$ cat src/rtl/sid_pkg.sv
// Shared SID audio-path types: the stereo sample from the API block and the
// board-level I2S pin bundle.
package sid;

  typedef struct packed {
    logic signed [23:0] left;
    logic signed [23:0] right;
  } audio_t;

  typedef struct packed {
    logic bclk;
    logic lrclk;
    logic sdata;
  } i2s_o_t;

endpackage

$ cat src/rtl/sid_i2s_clkgen.sv
// BCLK generator for the I2S transmitter: divides clk by 2*CLK_DIV and flags
// the clk edge on which BCLK falls (the shift event).
module sid_i2s_clkgen #(
  parameter int unsigned CLK_DIV = 4
) (
  input  logic clk,
  input  logic rst,
  output logic o_bclk,
  output logic o_shift
);

  localparam logic [7:0] DIV_LAST = 8'(CLK_DIV - 1);

  logic [7:0] r_div_cnt;
  logic       r_bclk;
  logic       w_wrap;

  assign w_wrap  = (r_div_cnt == DIV_LAST);
  // Asserted in the cycle whose closing edge drives BCLK from 1 to 0.
  assign o_shift = w_wrap & r_bclk;
  assign o_bclk  = r_bclk;

  always_ff @(posedge clk or posedge rst) begin
    if (rst) begin
      r_div_cnt <= 8'd0;
      r_bclk    <= 1'b0;
    end else if (w_wrap) begin
      r_div_cnt <= 8'd0;
      r_bclk    <= ~r_bclk;
    end else begin
      r_div_cnt <= r_div_cnt + 8'd1;
    end
  end

endmodule

$ cat src/rtl/sid_i2s_tx.sv
// Stereo Philips-I2S transmitter: 64-BCLK frames, 32 slots per channel,
// 24-bit samples sent MSB-first one BCLK after each LRCLK transition.
import sid::*;

module sid_i2s_tx #(
  parameter int unsigned CLK_DIV = 4
) (
  input  logic   clk,
  input  logic   rst,
  input  audio_t audio_i,
  input  logic   sample_valid,
  output logic   sample_taken,
  output logic   i2s_bclk,
  output logic   i2s_lrclk,
  output logic   i2s_sdata
);

  localparam int unsigned I2S_SLOT_BITS = 32;
  localparam int unsigned I2S_DATA_BITS = 24;
  localparam int unsigned SLOT_W        = $clog2(I2S_SLOT_BITS);
  localparam logic [SLOT_W-1:0] DATA_BITS_W = SLOT_W'(I2S_DATA_BITS);

  logic              w_shift;
  logic              w_bclk;
  logic              w_frame_load;
  logic [5:0]        r_bit_cnt;
  logic [5:0]        w_next_bit;
  logic              w_chan;
  logic [SLOT_W-1:0] w_slot_pos;
  logic [SLOT_W-1:0] w_bit_idx;
  logic              w_sdata_next;
  audio_t            r_pend;
  logic [23:0]       r_left_sh;
  logic [23:0]       r_right_sh;
  logic              r_lrclk;
  logic              r_sdata;
  logic              r_taken;

  sid_i2s_clkgen #(.CLK_DIV(CLK_DIV)) u_clkgen (
    .clk     (clk),
    .rst     (rst),
    .o_bclk  (w_bclk),
    .o_shift (w_shift)
  );

  assign w_next_bit   = r_bit_cnt + 6'd1;
  assign w_chan       = w_next_bit[SLOT_W];
  assign w_slot_pos   = w_next_bit[SLOT_W-1:0];
  assign w_bit_idx    = DATA_BITS_W - w_slot_pos;
  assign w_frame_load = w_shift & (r_bit_cnt == 6'd63);

  // Slot position 0 is the I2S one-bit delay; positions past the data width pad with zeros.
  always_comb begin
    w_sdata_next = 1'b0;
    if ((w_slot_pos != '0) && (w_slot_pos <= DATA_BITS_W)) begin
      if (w_chan) begin
        w_sdata_next = r_right_sh[w_bit_idx];
      end else begin
        w_sdata_next = r_left_sh[w_bit_idx];
      end
    end else begin
      w_sdata_next = 1'b0;
    end
  end

  always_ff @(posedge clk or posedge rst) begin
    if (rst) begin
      r_pend <= '0;
    end else if (sample_valid) begin
      r_pend <= audio_i;
    end
  end

  // A sample arriving on the load cycle bypasses the pending register.
  always_ff @(posedge clk or posedge rst) begin
    if (rst) begin
      r_left_sh  <= 24'd0;
      r_right_sh <= 24'd0;
    end else if (w_frame_load) begin
      if (sample_valid) begin
        r_left_sh  <= audio_i.left;
        r_right_sh <= audio_i.right;
      end else begin
        r_left_sh  <= r_pend.left;
        r_right_sh <= r_pend.right;
      end
    end
  end

  always_ff @(posedge clk or posedge rst) begin
    if (rst) begin
      r_bit_cnt <= 6'd63;
      r_lrclk   <= 1'b1;
      r_sdata   <= 1'b0;
    end else if (w_shift) begin
      r_bit_cnt <= w_next_bit;
      r_lrclk   <= w_chan;
      r_sdata   <= w_sdata_next;
    end
  end

  always_ff @(posedge clk or posedge rst) begin
    if (rst) begin
      r_taken <= 1'b0;
    end else begin
      r_taken <= w_frame_load;
    end
  end

  assign sample_taken = r_taken;
  assign i2s_bclk     = w_bclk;
  assign i2s_lrclk    = r_lrclk;
  assign i2s_sdata    = r_sdata;

endmodule

$ cat config.mk
export PLATFORM = asap7
export DESIGN_NAME = sid_i2s_tx
export DESIGN_NICKNAME = d
export VERILOG_FILES = /design/src/rtl/sid_pkg.sv /design/src/rtl/sid_i2s_clkgen.sv /design/src/rtl/sid_i2s_tx.sv
export SDC_FILE = /design/constraint.sdc
export NUM_CORES = 1
export LEC_CHECK = 0
export BUFFER_PORTS_ARGS = -buffer_cell BUFx2_ASAP7_75t_R
export CAP_MARGIN = 40
export CORE_ASPECT_RATIO = 1.25
export CORE_UTILIZATION = 45
export CORNER = BC
export CTS_CLUSTER_DIAMETER = 25
export DETAILED_ROUTE_END_ITERATION = 8
export GPL_ROUTABILITY_DRIVEN = 0
export PLACE_DENSITY = 0.65
export SLEW_MARGIN = 30
export SYNTH_ARGS = -nofsm -noshare
export SYNTH_HDL_FRONTEND = slang
export SYNTH_SLANG_ARGS = --single-unit
$ cat constraint.sdc
# times in ps, capacitances in fF
create_clock -name clk -period 954 [get_ports clk]
set_input_delay 143.1 -clock clk [delete_from_list [all_inputs] [get_ports clk]]
set_output_delay 143.1 -clock clk [all_outputs]
set_load 0.5 [all_outputs]
# Word level (Yosys, flattened, before mapping)
# Index checks and enable logic that the tools add are counted.
dict set report totals {
  reg_bits 114
  output_inout_bits 4
  in_bits 51
  word_cells 31
}
dict set report op_classes {
  magnitude_cmp 2
  n_bitwise 3
  n_addsub 3
  eq_ne 2
  reduce_logical 2
  mux 9
}
# op count
set ops {}
lappend ops {{$mux 24} 2}
lappend ops {{$bmux 1 s5} 2}
lappend ops {{$add 8x1->8 const B} 1}
lappend ops {{$eq 8x2->1 const B} 1}
lappend ops {{$mux 8} 1}
lappend ops {{$add 6x1->6 const B} 1}
lappend ops {{$eq 6x6->1 const B} 1}
lappend ops {{$lt 5x6->1 const B} 1}
lappend ops {{$le 5x5->1 const B} 1}
lappend ops {{$reduce_bool 5->1} 1}
lappend ops {{$sub 5x5->5 const A} 1}
lappend ops {{$mux 1} 4}
lappend ops {{$and 1x1->1} 2}
lappend ops {{$logic_and 1x1->1} 1}
lappend ops {{$not 1->1} 1}

# Longest topological paths before layout
# Gate-level depths: netlist of run 1.
dict set report logic_depth {
  ltp_word 6
  mapped_depth 8
  mapped_depth_nobuf 6
}

# Modules after synthesis
# Synthesis of run 1 repeated with hierarchy kept, for this count alone.
dict set report hier_totals {
  hier_cells 470
  hier_area_um2 76.341
}
# module cells_each instances area_per_inst_um2 seq_area_each_um2
set modules_own_cells {}
lappend modules_own_cells {sid_i2s_tx 440 1 70.626 39.424}
lappend modules_own_cells {sid_i2s_clkgen 30 1 5.715 3.412}

# Worst setup path after synthesis of run 1
# OpenSTA, ideal clock, no wires.
dict set report synth_timing {
  kind {input to register}
  start {in sample_valid}
  end {reg r_left_sh[15]}
  setup_ps 14.6
  arrival_time_ps 250.7
  n_path_buf 2
  stages 6
  path_slack_ps 688.6
  t_required_ps 939.4
  cell_sequence {INVx1 -> BUFx2 -> BUFx2 -> NAND2x1 -> OA21x2 -> OA21x2}
}
dict set report synth_via {
  elab_chain_len 1
}
# element line_no
set synth_rtl {}
lappend synth_rtl {{start: declaration} sid_i2s_tx.sv:11} ;# input logic sample_valid,
lappend synth_rtl {{$mux 24} sid_i2s_tx.sv:80} ;# if (sample_valid) begin
lappend synth_rtl {{end signal: assignment} sid_i2s_tx.sv:81} ;# r_left_sh <= audio_i.left;
lappend synth_rtl {{end signal: assignment} sid_i2s_tx.sv:84} ;# r_left_sh <= r_pend.left;
lappend synth_rtl {{end: declaration} sid_i2s_tx.sv:33} ;# logic [23:0] r_left_sh;
# Every way passes these cells.
# A chain may end at the register's enable or synchronous reset.

# Worst setup path after layout of run 1
dict set report layout_timing {
  start {reg u_clkgen.r_div_cnt[0]}
  end {reg r_right_sh[13]}
}
dict set report layout_via {
  elab_chain_len 3
}
# element line_no
set layout_rtl {}
lappend layout_rtl {{start: declaration} sid_i2s_clkgen.sv:14} ;# logic [7:0] r_div_cnt;
lappend layout_rtl {{start signal: assignment} sid_i2s_clkgen.sv:31} ;# r_div_cnt <= r_div_cnt + 8'd1;
lappend layout_rtl {{$eq 8x2->1} sid_i2s_clkgen.sv:18} ;# assign w_wrap = (r_div_cnt == DIV_LAST);
lappend layout_rtl {{$and 1x1->1} sid_i2s_clkgen.sv:20} ;# assign o_shift = w_wrap & r_bclk;
lappend layout_rtl {{$and 1x1->1} sid_i2s_tx.sv:50} ;# assign w_frame_load = w_shift & (r_bit_cnt == 6'd63);
lappend layout_rtl {{end signal: assignment} sid_i2s_tx.sv:82} ;# r_right_sh <= audio_i.right;
lappend layout_rtl {{end signal: assignment} sid_i2s_tx.sv:85} ;# r_right_sh <= r_pend.right;
lappend layout_rtl {{end: declaration} sid_i2s_tx.sv:34} ;# logic [23:0] r_right_sh;
# Every way passes these cells.

==> reports/summary.txt, run 1 <==
TritonRoute pass-1 iters - 3
Fmax - 2756 MHz
Setup Skew - 3.782 ps
Synth Register Bits - 113
Ant diodes - 0
Register Area - 42.84 µm²
Post-layout instance area - 92.87 µm²
DIE WIDTH - 13.72 µm
Sequential-to-total area share from yosys stat - 55.43%
Slew headroom - 47.74%
CTS Buf Count - 17
Worst skew pair latency - 62 ps
Final slew viol count - 0
Grt ovf - 0
Hold Path Origin - u_clkgen.r_div_cnt[0]
Share of layout cells above drive strength 1 - 35.79%
Die footprint - 228.4 µm²
Starting DRT DRC Count - 113
Startpoint Class - flip-flop
Setup bufs post-CTS - 0
Crit share post-route - 38.03%
Reg2reg start - u_clkgen.r_div_cnt[0]
GRT Total Usage - 7.309%
Avg Synthesized Cell Area - 0.1617 µm²
Starting density of the core - 46.30%
Crit path kind - reg -> reg
Slowest library cell on the worst path - OR3x2
TNS Setup - 0 ps
Vias in the first global route - 4547
Ports - 55
Count of buffers from port buffering - 54
M2 WL - 501 µm
Top cells by area, synth - DFFASRHQNx1 (55%), NAND2x1 (14%), OA21x2 (13%), OA211x2 (3.8%), INVx1 (1.9%)
Vias - 4701
Synth cell count leaders - NAND2x1 (125), DFFASRHQNx1 (113), OA21x2 (95)
Status - finished clean
DR WL/cell - 1.732 µm
Worst hold-check path type - reg -> reg
Actual slew at the worst max-slew pin - 167.2 ps
Drt total wl - 1.311 mm
Crit-path max FO - 44
CTS sink cnt - 113
Pre-CTS setup slack - 586.3 ps
# DRC - 0
Syn Inst Count - 478
Max-Cap Viols - 0
H-tree depth - 4
Crit-path max cell delay - 64 ps
Largest net degree at the start of global routing - 59
RSZ-0062 raised after global routing - no
Fin crit period - 362.8 ps
Post-synth ARST share - 100.0%
Layout Utilization - 55.64%
R2R depth - 8
CP endpoint - r_right_sh[13]
Leak Pwr - 46.48 nW
Arr. time, crit path - 408 ps
CTS root buffer - BUFx4
Detailed Place HPWL - 898.9 µm
Die H - 16.65 µm
Final WS setup - 591.2 ps
Placed inst area - 87.19 µm²
Synth Flop Type - DFFASRHQNx1
First-pass GRT wire length - 2.169 mm
Post-CTS sizing - 0
Core area - 166.9 µm²
Yosys cell types - 22
Synth top area share - 55.43%
R2R Setup Slk - 591 ps
Multi-input combinational cell area - 29.92 µm²
Syn. warnings - 1
Critical path startpoint - u_clkgen.r_div_cnt[0]
Cell accounting for the most synthesized area - DFFASRHQNx1
Row Count - 53
Routed wl M3 - 672 µm
Reg-to-Reg End - r_right_sh[13]
Max clock buf depth - 2
M4 WL - 87 µm
Most frequent CP cell - OR5x1
Peak VDD IR - 1.430 mV
Final Hold Viols - 0
CTS tree - done
Setup-failing EPs final - 0
CP required - 1000 ps
Critical path capture point type - flip-flop
Mapped cell area - 77.27 µm²
Reg clk slew, reported paths - 10 ps
Count leader, synth - NAND2x1
Avg Vias per Cell - 6.210
Area added between synthesis and finish - 20.19%
PwrDens - 4146 nW/µm²
Number of hold buffers added after cts - 0
Worst-path cell chain - OR2x2, OR5x1, OR5x1, OR3x2, BUFx3, BUFx16f, NAND2x1, OA21x2
Fin nets - 691
Post-route ant nets - 0
Layout filler cell count - 890
cells by family (layout without fill, tap and decap cells):
family,Yosys count,in the layout,share of synthesized area (%)
AOI/OAI and AO/OA,123,123,16.79
and+or+nand+nor,163,163,18.79
buffers and inverters,63,124,5.811
DFF,113,113,55.43
other,1,113,0.05660
xor gates and xnor gates,15,15,3.113
layout make-up:
cell class / instances / share of cell area (%)
inverter: 33 / 1.586
clock buffer: 28 / 5.620
tap: 106 / 3.328
timing repair buffer: 61 / 5.651
sequential: 113 / 46.12
clock inverter: 2 / 0.1570
multi-input combinational: 301 / 32.21
tie: 113 / 5.322
worst min path at each step:
stage / to / slack, ps / cells after the start
after global placement: u_clkgen.r_div_cnt[0] / 42 / 0
after detailed placement: u_clkgen.r_div_cnt[0] / 44 / 0
final: u_clkgen.r_div_cnt[0] / 41 / 0
after global routing: u_clkgen.r_div_cnt[0] / 43 / 0
after CTS: u_clkgen.r_div_cnt[0] / 41 / 0
after floorplan: u_clkgen.r_div_cnt[0] / 40 / 0
cell usage in the layout (no fill, tap or decap), drive strengths merged:
cell / Yosys / layout
TIEHI: 1 / 113
DFFASRHQN: 113 / 113
XOR2: 7 / 7
AND3: 3 / 3
OA21: 95 / 95
OR5: 3 / 3
AO22: 1 / 1
OA33: 1 / 1
BUF: 30 / 89
XNOR2: 8 / 8
OR4: 7 / 7
AND4: 5 / 5
AO21: 1 / 1
OR2: 3 / 3
OR3: 13 / 13
NOR2: 4 / 4
OA211: 25 / 25
NAND2: 125 / 125
INV: 33 / 35
through the flow:
step | power [mW] | std cells | hold slack [ps]
after floorplan | 0.1581 | 590 | 40.24
after global placement | 0.1643 | 724 | 41.73
after detailed placement | 0.1655 | 726 | 43.53
after CTS | 0.3881 | 756 | 40.99
after global routing | 0.3958 | 757 | 42.53
final | 0.3851 | 757 | 41.17
where the power goes:
| group | total, mW | internal (mW) | switching, mW |
|---|---|---|---|
| Sequential | 0.132 | 0.129 | 0.00310 |
| Combinational | 0.0308 | 0.0130 | 0.0177 |
| Clock | 0.222 | 0.151 | 0.0714 |
critical path, delay by kind of cell, from the launching register on:
family / cells / cell delay (ps)
and+or+nand+nor: 5 / 185
buffers and inverters: 2 / 70
DFF: 1 / 54
AOI/OAI and AO/OA: 1 / 17
registers in the layout (all words and copies together), names as in the netlist:
name,flops
u_clkgen.r_div_cnt,8
i2s_sdata,1
u_clkgen.o_bclk,1
r_bit_cnt,6
r_left_sh,24
r_pend,48
r_right_sh,24
sample_taken,1
layer usage:
layer	vias to the layer above	GRT usage, %	part of all wire (%)
M7	-	0	0
M6	0	0	0
M5	0	2.872	3.7
M4	44	2.791	6.6
M3	194	14.78	51
M2	2672	15.52	38
M1	1791	-	-
No activity file was read; power rests on OpenSTA's default activity.
==> run 2, diff against run 1 <==
--- a/config.mk
+++ b/config.mk
@@ -13,7 +13,7 @@
 export CTS_CLUSTER_DIAMETER = 25
 export DETAILED_ROUTE_END_ITERATION = 8
 export GPL_ROUTABILITY_DRIVEN = 0
-export PLACE_DENSITY = 0.65
+export PLACE_DENSITY = 0.67
 export SLEW_MARGIN = 30
 export SYNTH_ARGS = -nofsm -noshare
 export SYNTH_HDL_FRONTEND = slang
==> constraint.sdc (replaced) <==
# times in ps, capacitances in fF
create_clock -name clk -period 315 [get_ports clk]
set_input_delay 47.25 -clock clk [delete_from_list [all_inputs] [get_ports clk]]
set_output_delay 47.25 -clock clk [all_outputs]
set_load 0.5 [all_outputs]
==> run 2 against run 1 <==
Compared with the run above:
- clock-buffer cell count decreased by 7
- final area increased by 3.6%
- critical path depth decreased by 1
- largest cell class unchanged
- clock power increased to 2.9 times the previous value
==> reports/summary.txt, run 2 (synthesized netlist as in run 1, its figures left out) <==
Status - finished clean (unchanged)
Pre-CTS setup slack - 41.75 ps (was 586.3 ps)
Leak Pwr - 48.13 nW (was 46.48 nW)
Fmax - 3547 MHz (was 2756 MHz)
H-tree depth - 4 (unchanged)
GRT Total Usage - 7.353% (was 7.309%)
Detailed Place HPWL - 932.4 µm (was 898.9 µm)
Crit-path max FO - 30 (was 44)
Routed wl M3 - 675 µm (was 672 µm)
Internal power - 0.8360 mW (was 0.2928 mW)
Actual slew at the worst max-slew pin - 122.5 ps (was 167.2 ps)
Fin nets - 744 (was 691)
Row Count - 53 (unchanged)
Area added between synthesis and finish - 24.51% (was 20.19%)
Most frequent cells in the layout - NAND2x1 (125), DFFASRHQNx1 (113), TIEHIx1 (113) (unchanged)
PwrDens - 11930 nW/µm² (was 4146 nW/µm²)
Sw power - 0.3121 mW (was 0.09224 mW)
Die H - 16.65 µm (unchanged)
Ports - 55 (unchanged)
Power, Total - 1.148 mW (was 0.3851 mW)
Placed inst area - 87.63 µm² (was 87.19 µm²)
CTS Buf Count - 17 (unchanged)
CTS tree - done (unchanged)
Slew headroom - 61.71% (was 47.74%)
Starting density of the core - 46.30% (unchanged)
Worst hold-check path type - in -> reg (was reg -> reg)
M4 WL - 92 µm (was 87 µm)
Largest net degree at the start of global routing - 41 (was 59)
Setup-failing EPs final - 0 (unchanged)
Max-Cap Viols - 0 (unchanged)
Count of buffers from port buffering - 54 (unchanged)
Non-Filler Instances - 812 (was 757)
Combinational share of power - 9.2% (was 8.0%)
Reg clk slew, reported paths - 11 ps (was 10 ps)
Final slew viol count - 0 (unchanged)
Avg Vias per Cell - 6.041 (was 6.210)
CP required - 361 ps (was 1000 ps)
Post-layout instance area - 96.21 µm² (was 92.87 µm²)
Share of layout cells above drive strength 1 - 40.79% (was 35.79%)
Arr. time, crit path - 328 ps (was 408 ps)
Final Hold Viols - 0 (unchanged)
Vias in the first global route - 4672 (was 4547)
Die footprint - 228.4 µm² (unchanged)
Worst skew pair latency - 62 ps (about the same)
CTS root buffer - BUFx4 (unchanged)
Most common cell after layout, fill and taps aside - NAND2x1 (unchanged)
Crit share post-route - 89.51% (was 38.03%)
Clock share of power - 56.0% (was 57.7%)
DIE WIDTH - 13.72 µm (unchanged)
Crit path kind - reg -> reg (unchanged)
Sw frac - 27.18% (was 23.95%)
Cells after DPL - 733 (was 726)
DR WL/cell - 1.617 µm (was 1.732 µm)
CTS sink cnt - 113 (unchanged)
Vias - 4905 (was 4701)
Grt ovf - 0 (unchanged)
Final WS setup - 33.04 ps (was 591.2 ps)
Hold Slack - 1.676 ps (was 41.17 ps)
Critical path capture point type - flip-flop (unchanged)
Max reg flops - 48 (unchanged)
Setup Skew - 3.371 ps (was 3.782 ps)
Part of the power in registers - 34.9% (was 34.4%)
Core area - 166.9 µm² (unchanged)
Starting DRT DRC Count - 123 (was 113)
Drt total wl - 1.313 mm (was 1.311 mm)
TritonRoute pass-1 iters - 3 (unchanged)
Max clock buf depth - 2 (unchanged)
Fin crit period - 282.0 ps (was 362.8 ps)
Ant diodes - 0 (unchanged)
Post-route ant nets - 0 (unchanged)
# DRC - 0 (unchanged)
Top reg by flops - r_pend (unchanged)
Startpoint Class - flip-flop (unchanged)
Biggest registers after layout - r_pend (48), r_left_sh (24), r_right_sh (24) (unchanged)
First-pass GRT wire length - 2.192 mm (was 2.169 mm)
RSZ-0062 raised after global routing - no (unchanged)
M2 WL - 487 µm (was 501 µm)
TNS Setup - 0 ps (unchanged)
Layout Utilization - 57.64% (was 55.64%)
Peak VDD IR - 3.753 mV (was 1.430 mV)
## run 2: cell types whose count changed in the layout (fill, tap and decap cells not counted), sizes merged
cell  previous run  this run
BUF             89       135
INV             35        44
## run 2: timing repair
item / CTS / global route
endpoints found under the hold margin: 22 / 25
setup buffers: 0 / 0
gates resized for setup: 0 / 0
hold buffers: 22 / 25
## run 2: final cells by class
class / instances / area [µm²]
fillers: 872 / 70.70
flip-flops and latches: 113 / 42.84
multi-input cells: 301 / 29.92
repair buffers: 114 / 8.792
tie cells: 113 / 4.943
clock buffers: 21 / 4.243
well taps: 106 / 3.091
inverters: 33 / 1.473
clock inverters: 11 / 0.9185
## run 2: worst paths after layout
| path | startpoint | to | slack (ps) | depth (start not counted) |
|---|---|---|---|---|
| worst min register to register | u_clkgen.r_div_cnt[0] | u_clkgen.r_div_cnt[0] | 41 | 0 |
| worst max register to register | u_clkgen.r_div_cnt[0] | r_left_sh[18] | 33 | 7 |
| worst min-delay path | audio_i[36] | r_pend[36] | 2 | 2 |
| worst max-delay path | u_clkgen.r_div_cnt[0] | r_left_sh[18] | 33 | 7 |
| max in group asynchronous | rst | r_pend[4] | 220 | 3 |
| min in group asynchronous | rst | r_pend[33] | 10 | 2 |
## run 2: power groups by stage
stage,sequential [mW],clock (mW),combinational (mW)
3_3_place_gp,0.408,0,0.0924
4_1_cts,0.401,0.649,0.0992
6_report,0.400,0.642,0.106
3_5_place_dp,0.408,0,0.0931
5_1_grt,0.401,0.669,0.112
2_1_floorplan,0.408,0,0.0695
## run 2: routing by layer
layer / share of wire (%) / GRT usage [%] / up-vias
M1: - / - / 1899
M2: 37 / 15.80 / 2742
M3: 51 / 14.93 / 216
M4: 7.0 / 2.619 / 48
M5: 4.3 / 2.818 / 0
M6: 0 / 0 / 0
M7: 0 / 0 / -
## run 2: critical path, cell delays in order, from the launching register on
cell         delay (ps)
DFFASRHQNx1          54
OR2x2                25
OR5x1                40
OR5x1                40
OR3x2                30
BUFx3                33
NAND2x1              17
OA21x2               17
